`config.mk`:
```
export PLATFORM = ihp-sg13g2
export DESIGN_NAME = multicycle_ctrl
export DESIGN_NICKNAME = d
export VERILOG_FILES = /design/src/rtl/multicycle_ctrl.sv
export SDC_FILE = /design/constraint.sdc
export NUM_CORES = 1
export LEC_CHECK = 0
export BUFFER_PORTS_ARGS = -buffer_cell sg13g2_buf_2
export CELL_PAD_IN_SITES_DETAIL_PLACEMENT = 1
export CELL_PAD_IN_SITES_GLOBAL_PLACEMENT = 1
export CORE_MARGIN = 20
export CORE_UTILIZATION = 34
export CTS_CLUSTER_SIZE = 8
export DETAILED_ROUTE_END_ITERATION = 12
export HOLD_SLACK_MARGIN = 0.12
export PLACE_DENSITY = 0.84
export SLEW_MARGIN = 20
export SYNTH_ARGS = -nofsm -noshare
export SYNTH_HDL_FRONTEND = slang
export SYNTH_SLANG_ARGS = --single-unit
```
`constraint.sdc`:
```
create_clock -name clk -period 0.9 [get_ports clk]
set_input_delay 0.18 -clock clk [delete_from_list [all_inputs] [get_ports clk]]
set_output_delay 0.18 -clock clk [all_outputs]
set_load 0.02 [all_outputs]
```
`src/rtl/multicycle_ctrl.sv`:
```
// Multi-cycle sequencer for the KGP_RISC core: FETCH/DECODE/EXEC/MEM/WB with branch resolution.
// Optional CTRL_PERF_EN adds busy-cycle and retired-instruction counters.
module multicycle_ctrl #(
    parameter bit ILLEGAL_HALT = 1'b1
) (
    input  logic       clk,
    input  logic       rst,
    input  logic       run,
    input  logic [2:0] opcode,
    input  logic [3:0] func,
    input  logic       zero,
    input  logic       carry,
    input  logic       sign,
    input  logic       imem_ack,
    input  logic       dmem_ack,
    output logic       imem_req,
    output logic       dmem_req,
    output logic       dmem_we,
    output logic       ir_write,
    output logic       pc_write,
    output logic [1:0] pc_src,
    output logic       reg_write,
    output logic [1:0] wb_sel,
    output logic       alu_src,
    output logic [3:0] alu_op,
    output logic       flag_write,
    output logic       busy,
    output logic       illegal
`ifdef CTRL_PERF_EN
   ,output logic [31:0] cycle_cnt,
    output logic [31:0] instr_cnt
`endif
);

    // state    | meaning
    // IDLE     | waiting for run
    // FETCH    | instruction request until imem_ack
    // DECODE   | opcode legality check
    // EXEC     | ALU setup / branch resolution
    // MEM      | data request until dmem_ack
    // WB       | register-file write
    // HALT     | illegal opcode seen, terminal until reset
    typedef enum logic [2:0] {
        S_IDLE, S_FETCH, S_DECODE, S_EXEC, S_MEM, S_WB, S_HALT
    } state_t;

    state_t     state_q, state_d, next_fetch;
    logic       imem_req_q, imem_req_d;
    logic       dmem_req_q, dmem_req_d;
    logic       dmem_we_q, dmem_we_d;
    logic       reg_write_q, reg_write_d;
    logic [1:0] wb_sel_q, wb_sel_d;
    logic       alu_src_q, alu_src_d;
    logic [3:0] alu_op_q, alu_op_d;
    logic       flag_write_q, flag_write_d;
    logic       busy_q, busy_d;
    logic       illegal_q, illegal_d;
    logic       br_taken;

    always_comb begin
        br_taken = 1'b0;
        case (func)
            4'b0000: br_taken = 1'b1;
            4'b0001: br_taken = zero;
            4'b0010: br_taken = ~zero;
            4'b0011: br_taken = carry;
            4'b0100: br_taken = ~carry;
            4'b0101: br_taken = sign;
            4'b0110: br_taken = ~sign;
            4'b0111: br_taken = 1'b1;
            default: br_taken = 1'b0;
        endcase
    end

    always_comb begin
        state_d    = state_q;
        illegal_d  = illegal_q;
        next_fetch = run ? S_FETCH : S_IDLE;
        case (state_q)
            S_IDLE:   if (run) state_d = S_FETCH;
            S_FETCH:  if (imem_ack) state_d = S_DECODE;
            S_DECODE: begin
                if (opcode >= 3'd5) begin
                    illegal_d = 1'b1;
                    state_d   = ILLEGAL_HALT ? S_HALT : next_fetch;
                end else begin
                    state_d = S_EXEC;
                end
            end
            S_EXEC: begin
                case (opcode)
                    3'b000, 3'b001: state_d = S_WB;
                    3'b010:         state_d = S_MEM;
                    3'b011:         state_d = (func == 4'b0111) ? S_WB : next_fetch;
                    default:        state_d = next_fetch;
                endcase
            end
            S_MEM:    if (dmem_ack) state_d = func[0] ? next_fetch : S_WB;
            S_WB:     state_d = next_fetch;
            S_HALT:   state_d = S_HALT;
            default:  state_d = S_IDLE;
        endcase

        // Moore strobes are computed from the state being entered so they register with it.
        imem_req_d   = (state_d == S_FETCH);
        dmem_req_d   = (state_d == S_MEM);
        dmem_we_d    = (state_d == S_MEM) && func[0];
        reg_write_d  = (state_d == S_WB);
        busy_d       = (state_d != S_IDLE) && (state_d != S_HALT);
        alu_op_d     = 4'b0000;
        alu_src_d    = 1'b0;
        flag_write_d = 1'b0;
        wb_sel_d     = 2'b00;
        if (state_d == S_EXEC) begin
            case (opcode)
                3'b000: begin
                    alu_op_d     = func;
                    flag_write_d = 1'b1;
                end
                3'b001: begin
                    alu_op_d     = {2'b00, func[1:0]};
                    alu_src_d    = 1'b1;
                    flag_write_d = 1'b1;
                end
                3'b010:  alu_src_d = 1'b1;
                default: alu_op_d  = 4'b0000;
            endcase
        end
        if (state_d == S_WB) begin
            if (state_q == S_MEM)       wb_sel_d = 2'b01;
            else if (opcode == 3'b011)  wb_sel_d = 2'b10;
            else                        wb_sel_d = 2'b00;
        end
    end

    always_ff @(posedge clk or posedge rst) begin
        if (rst) begin
            state_q      <= S_IDLE;
            imem_req_q   <= 1'b0;
            dmem_req_q   <= 1'b0;
            dmem_we_q    <= 1'b0;
            reg_write_q  <= 1'b0;
            wb_sel_q     <= 2'b00;
            alu_src_q    <= 1'b0;
            alu_op_q     <= 4'b0000;
            flag_write_q <= 1'b0;
            busy_q       <= 1'b0;
            illegal_q    <= 1'b0;
        end else begin
            state_q      <= state_d;
            imem_req_q   <= imem_req_d;
            dmem_req_q   <= dmem_req_d;
            dmem_we_q    <= dmem_we_d;
            reg_write_q  <= reg_write_d;
            wb_sel_q     <= wb_sel_d;
            alu_src_q    <= alu_src_d;
            alu_op_q     <= alu_op_d;
            flag_write_q <= flag_write_d;
            busy_q       <= busy_d;
            illegal_q    <= illegal_d;
        end
    end

    assign imem_req   = imem_req_q;
    assign dmem_req   = dmem_req_q;
    assign dmem_we    = dmem_we_q;
    assign reg_write  = reg_write_q;
    assign wb_sel     = wb_sel_q;
    assign alu_src    = alu_src_q;
    assign alu_op     = alu_op_q;
    assign flag_write = flag_write_q;
    assign busy       = busy_q;
    assign illegal    = illegal_q;

    // PC strobes must act in the same cycle as the ack / flag sample, so they bypass the registers.
    assign ir_write = (state_q == S_FETCH) && imem_ack;
    assign pc_write = ir_write ||
                      ((state_q == S_EXEC) && (((opcode == 3'b011) && br_taken) || (opcode == 3'b100)));
    assign pc_src   = (state_q != S_EXEC)                  ? 2'b00 :
                      (opcode == 3'b100)                   ? 2'b10 :
                      ((opcode == 3'b011) && br_taken)     ? 2'b01 : 2'b00;

`ifdef CTRL_PERF_EN
    logic [31:0] cycle_cnt_q, cycle_cnt_d;
    logic [31:0] instr_cnt_q, instr_cnt_d;
    logic        instr_done;

    always_comb begin
        instr_done  = (state_q == S_WB) ||
                      (((state_q == S_EXEC) || (state_q == S_MEM)) &&
                       ((state_d == S_FETCH) || (state_d == S_IDLE)));
        cycle_cnt_d = cycle_cnt_q + {31'd0, busy_q};
        instr_cnt_d = instr_cnt_q + {31'd0, instr_done};
    end

    always_ff @(posedge clk or posedge rst) begin
        if (rst) begin
            cycle_cnt_q <= 32'd0;
            instr_cnt_q <= 32'd0;
        end else begin
            cycle_cnt_q <= cycle_cnt_d;
            instr_cnt_q <= instr_cnt_d;
        end
    end

    assign cycle_cnt = cycle_cnt_q;
    assign instr_cnt = instr_cnt_q;
`endif

endmodule

```
==> metrics.yaml, run 1 <==
outcome:
  outcome: "complete, but fails checks"
  violations: "negative setup slack"
sta:
  slew_viol_final: 0
  finalCriticalPeriod_ps: 1210
  tightest_slew_ps: 262
  fmax_mhz: 827
  hold_ws_ps: 257
  period_share_pct: 134
  fanout_violations: 0
  rsz0062_at_grt: "true"
  setup_viol: 17
  fin_ws_ps: -309
  maxSlewHeadroom_pct: 89.6
  final_hold_viol_count: 0
  clock_skew_ps: 8.85
finish:
  antenna_cells: 0
  area_growth_pct: 56.0
  fill_cells: 325
  fin_util_pct: 55.5
  final_layout_size_suffix_gt1_share_pct: 37.6
  nets: 195
synthesis:
  synth_seq_cells: 17
  synth_top_area_cell: "dfrbpq_1"
  ys.flop_type: "dfrbpq_1"
  yosysUniqueCellTypes: 25
  avgSynthCellArea_um2: 17.0
  synthCells: 90
  syn-cell-area_um2: 1530
  yosysTopAreaCellShare_pct: 54.6
  ys_seq_area_share_pct: 54.6
  yosysWarnings: 1
  synth_area_leaders: "dfrbpq_1, nand2b_1, inv_1"
  syn-num-nets: 105
floorplan:
  row_count: 17
  die_h_um: 107
  die_x_um: 107
  start_util_pct: 35.6
  die_area_um2: 11400
  pin_count: 33
  coreArea_um2: 4290
  tap-cell-count: 0
flow_run:
  max_cap_violations: 0
worst_setup_path:
  crit_family: "simple AND/OR/NAND/NOR gates"
  cpMaxStageDelayCell: "dfrbpq_2"
  cp.required_ps: 940
  critPathMaxFanout: 5
  startpoint_type: "register"
  cp-end-kind: "register"
  slowest_delay_ps: 210
  worstPathArrival_ps: 1250
  critPathKind: "reg2reg"
  crit_chain: "nand3b_1 > buf_4 > buf_1 > or4_1 > nor2_2 > nor4_2 > buf_1 > nor4_2"
  critical_path_buf_inv_count: 3
placed_design:
  dp_slack_ps: -224
  dp_hpwl_mm: 3.15
  port_buffers: 32
  gp_congestion: 0.535
clock_network:
  h-tree-depth: 2
  holdBufCountCts: 0
  clk_latency_ps: 180
  clk_path_buf_depth: 2
  cts.clk_slew.worst_paths_ps: 60
  cts_sinks: 17
  cts_tree: "built"
  cts-buffers-inserted: 5
  cts-root-buf: "buf_2"
global_routing:
  overflow: 0
  grt_max_degree: 9
  grt_pass1_vias: 985
  antenna_found_initial: 0
  track_usage_pct: 5.12
  grt_pass1_wl_mm: 6.21
drt:
  wl_per_cell_um: 26.2
  drc_errors: 0
  postRouteAntennaNets: 0
  viasPerCell: 5.49
  drt_iter0_markers: 53
  wirelength_mm: 4.73
  drtPass1Iterations: 4
  vias: 993
pwr:
  p_leak_nw: 111
  ir_drop_mv: 7.00
  cellPowerDensity_nw_per_um2: 1180
min_path:
  hold_class: "in2reg"
[per-stage QoR]
| stage | total power, mW | TNS, ps | std cells | instance area (µm²) |
|---|---|---|---|---|
| 5_1_grt | 2.95 | -4500 | 181 | 2380 |
| 6_report | 2.82 | -3370 | 181 | 2380 |
| 4_1_cts | 2.58 | -2490 | 173 | 2250 |
| 2_1_floorplan | 1.81 | -93.8 | 90 | 1530 |
| 3_5_place_dp | 2.18 | -1820 | 155 | 2070 |
| 3_3_place_gp | 2.14 | -1180 | 155 | 2070 |
[tightest hold or removal path, cell delays in order]
cell and delay, ps:
buf_2 80, buf_1 70, and2_1 70
[per-layer routing]
metal   GRT usage (%)  up-vias  wire length [µm]
Metal1              -      496                 -
Metal2           14.7      460              2740
Metal3           6.79       37              1720
Metal4              0        0               271
Metal5              0        -                 0
[area by class of cell]
| cell class | instances | area (µm²) | share of cell area [%] |
|---|---|---|---|
| clock buffer | 5 | 45.4 | 1.91 |
| clock inverter | 3 | 16.3 | 0.686 |
| inverter | 11 | 67.1 | 2.82 |
| multi-input combinational | 62 | 686 | 28.8 |
| sequential | 17 | 838 | 35.2 |
| timing repair buffer | 83 | 728 | 30.6 |
[power breakdown]
group	switching [mW]	internal [mW]
clock	0.162	0.120
combinational	0.619	0.575
sequential	0.0583	1.28
[kinds of logic (layout without fill, tap and decap cells)]
logic type,count (synthesis),in the layout,share of synthesized area (%)
AND/OR/NAND/NOR,49,49,32.2
buffers and inverters,11,102,4.04
XOR/XNOR,1,1,0.951
flip-flops,17,17,54.6
AO/OA/AOI/OAI,12,12,8.20
[layout by cell type, fill, tap and decap left out, drive strengths merged]
| cell type | count |
|---|---|
| inv | 14 |
| nand3 | 3 |
| nor2 | 8 |
| nor4 | 3 |
| nand2 | 1 |
| a221oi | 1 |
| dfrbpq | 17 |
| a21oi | 1 |
| buf | 88 |
| nand3b | 3 |
| or3 | 1 |
| nor3 | 6 |
| a21o | 1 |
| a22oi | 4 |
| nand2b | 7 |
| nor2b | 5 |
| or2 | 5 |
| and2 | 6 |
| or4 | 1 |
| xnor2 | 1 |
| o21ai | 5 |
[timing repair]
action	4_1_cts	5_1_grt
setup buffers	12	10
endpoints found under the setup margin	15	19
gates resized for setup	9	14
cloned	0	0
pin swaps	14	6
[cells in the mapped netlist, types with 2 or more instances]
library cell	instances
nand2b_1	7
dfrbpq_1	17
inv_1	10
nor2b_1	5
or2_1	3
nor4_2	2
nor3_1	5
and2_1	6
nand3_1	3
o21ai_1	5
nor2_1	7
nand3b_1	3
or2_2	2
a22oi_1	4
[registers in the layout, indices dropped and copies added, names as in the netlist]
name        count
state_q         3
alu_src         1
illegal         1
reg_write       1
busy            1
alu_op          4
imem_req        1
flag_write      1
wb_sel          2
dmem_we         1
dmem_req        1
[final timing paths]
check                        endpoint  slack (ps)        from  cells after the start
setup / recovery            wb_sel[0]        -310  state_q[2]                      8
hold / removal              alu_op[2]         260     func[2]                      3
setup reg to reg            wb_sel[0]        -310  state_q[2]                      8
hold reg to reg               illegal         320     illegal                      1
max in group asynchronous  state_q[1]         370         rst                      3
min in group asynchronous   wb_sel[0]         340         rst                      2
(Power assumes the default switching activity.)
==> inputs of run 2 (changes only) <==
==> constraint.sdc (replaced) <==
create_clock -name clk -period 0.9 [get_ports clk]
set_input_delay 0.09 -clock clk [delete_from_list [all_inputs] [get_ports clk]]
set_output_delay 0.09 -clock clk [all_outputs]
set_load 0.02 [all_outputs]
==> run 2 against run 1 <==
  * Fmax up 2.9%
  * The flow still finishes with violations (negative setup slack)
  * Final cell count down 3.9%
  * Via count up 2.8%
  * Critical path depth unchanged
  * Largest cell class unchanged
==> metrics.yaml, run 2 (synthesis gave the netlist of run 1 again) <==
floorplan:
  row_count: 17  # unchanged
  die_h_um: 107  # unchanged
  die_x_um: 107  # unchanged
  start_util_pct: 35.6  # unchanged
  tap-cell-count: 0  # unchanged
  pin_count: 33  # unchanged
  coreArea_um2: 4290  # unchanged
  die_area_um2: 11400  # unchanged
sta:
  slew_viol_final: 0  # unchanged
  clock_skew_ps: 15.0  # was 8.85 ps
  tightest_slew_ps: 224  # was 262 ps
  final_hold_viol_count: 0  # unchanged
  fmax_mhz: 851  # was 827 MHz
  rsz0062_at_grt: "true"  # unchanged
  fin_ws_ps: -275  # was -309 ps
  finalCriticalPeriod_ps: 1180  # was 1210 ps
  maxSlewHeadroom_pct: 91.1  # was 89.6%
  finalSetupTns_ps: -3120  # was -3370 ps
  period_share_pct: 131  # was 134%
  setup_viol: 18  # was 17
  fanout_violations: 0  # unchanged
global_routing:
  track_usage_pct: 5.41  # was 5.12%
  grt_pass1_wl_mm: 6.46  # was 6.21 mm
  overflow: 0  # unchanged
  busiest_layer: "Metal2"  # unchanged
  grt_max_degree: 9  # unchanged
  use_metal2_pct: 14.6  # was 14.7%
  grt_pass1_vias: 1014  # was 985
  antenna_found_initial: 0  # unchanged
  grtUsagemetal3_pct: 7.71  # was 6.79%
  use_metal4_pct: 0.306  # was 0%
clock_network:
  clk_latency_ps: 200  # was 180 ps
  cts_tree: "built"  # unchanged
  cts.clk_slew.worst_paths_ps: 70  # was 60 ps
  cts-buffers-inserted: 5  # unchanged
  clk_path_buf_depth: 2  # unchanged
  cts_sinks: 17  # unchanged
  cts-root-buf: "buf_2"  # unchanged
  h-tree-depth: 2  # unchanged
drt:
  wirelength_mm: 4.90  # was 4.73 mm
  wl_per_cell_um: 28.1  # was 26.2 µm
  drtPass1Iterations: 4  # unchanged
  vias: 1021  # was 993
  drt_iter0_markers: 75  # was 53
  postRouteAntennaNets: 0  # unchanged
  drc_errors: 0  # unchanged
  viasPerCell: 5.87  # was 5.49
outcome:
  violations: "negative setup slack"  # unchanged
  outcome: "complete, but fails checks"  # unchanged
pwr:
  cellPowerDensity_nw_per_um2: 1210  # was 1180 nW/µm²
  ir_drop_mv: 7.69  # was 7.00 mV
  p_leak_nw: 115  # was 111 nW
placed_design:
  place_inst: 151  # was 155
  gp_congestion: 0.533  # was 0.535
  dp_hpwl_mm: 3.05  # was 3.15 mm
  dp_slack_ps: -192  # was -224 ps
  port_buffers: 32  # unchanged
worst_setup_path:
  slowest_delay_ps: 240  # was 210 ps
  worstPathArrival_ps: 1230  # was 1250 ps
  cpMaxStageDelayCell: "dfrbpq_2"  # unchanged
  critPathKind: "reg2reg"  # unchanged
  critPathMaxFanout: 5  # unchanged
  crit_chain: "nand3b_1 > buf_2 > buf_1 > nor2_1 > a221oi_1 > nand2b_1 > buf_8 > nor4_2"  # was nand3b_1 > buf_4 > buf_1 > or4_1 > nor2_2 > nor4_2 > buf_1 > nor4_2
  startpoint_type: "register"  # unchanged
  cp-end-kind: "register"  # unchanged
  cp.required_ps: 960  # was 940 ps
finish:
  area_growth_pct: 54.1  # was 56.0%
  final_layout_size_suffix_gt1_share_pct: 40.8  # was 37.6%
  antenna_cells: 0  # unchanged
  largest_reg_flops: 4  # unchanged
  finalNonFillerCells: 174  # was 181
  nets: 188  # was 195
  fin_util_pct: 54.8  # was 55.5%
  layout_common_cells: "buf_2, buf_1, dfrbpq_1, inv_1"  # was buf_1, buf_2, dfrbpq_1, inv_1, nand2b_1
  fill_cells: 309  # was 325
  final_common_cell: "buf_2"  # was buf_1
min_path:
  hold_class: "in2reg"  # unchanged
flow_run:
  max_cap_violations: 0  # unchanged
## run 2: cell count changes in the layout (fill, tap and decap cells not counted), sizes merged
cell / change
buf: -8
dlygate4sd3: +1
## run 2: worst paths after layout
check / cells past startpoint / endpoint / start / slack (ps)
min in group asynchronous: 2 / state_q[0] / rst / 170
hold reg to reg: 1 / illegal / illegal / 330
hold / removal: 3 / wb_sel[1] / func[3] / 160
setup reg to reg: 8 / wb_sel[0] / state_q[1] / -280
max in group asynchronous: 3 / reg_write / rst / 460
setup / recovery: 8 / wb_sel[0] / state_q[1] / -280
## run 2: where the power goes
part / switching (mW) / internal, mW
logic: 0.616 / 0.574
registers: 0.0791 / 1.28
clock network: 0.179 / 0.120
total: 0.874 / 1.98
## run 2: critical path: cells and delay by family, from the launching register on
family,cells,cell delay [ps]
buffers and inverters,3,280
AO/OA/AOI/OAI,1,100
flip-flops,1,240
AND/OR/NAND/NOR,4,400
## run 2: per-stage QoR
step	power [mW]	cell area [µm²]	hold WS [ps]
2_1_floorplan	1.81	1530	149
3_3_place_gp	2.14	2030	275
3_5_place_dp	2.19	2030	279
4_1_cts	2.60	2230	133
5_1_grt	2.99	2350	143
6_report	2.85	2350	157
## run 2: layout make-up
type / instances / area, µm² / share of cell area [%]
flip-flops and latches: 17 / 838 / 35.6
repair buffers: 76 / 697 / 29.6
multi-input cells: 62 / 688 / 29.2
inverters: 11 / 67.1 / 2.85
clock buffers: 5 / 45.4 / 1.93
clock inverters: 3 / 16.3 / 0.694
## run 2: timing repair
action | CTS | global route
hold buffers | 1 | 0
resized for setup | 10 | 14
pin swaps | 7 | 6
setup endpoints to repair | 16 | 21
setup buffers | 9 | 6
hold endpoints to repair | 1 | 0
## run 2: per-layer routing
metal   vias to the layer above  wire length [µm]
Metal5                        -                 0
Metal3                       42              1880
Metal4                        0               220
Metal2                      497              2790
Metal1                      482                 -
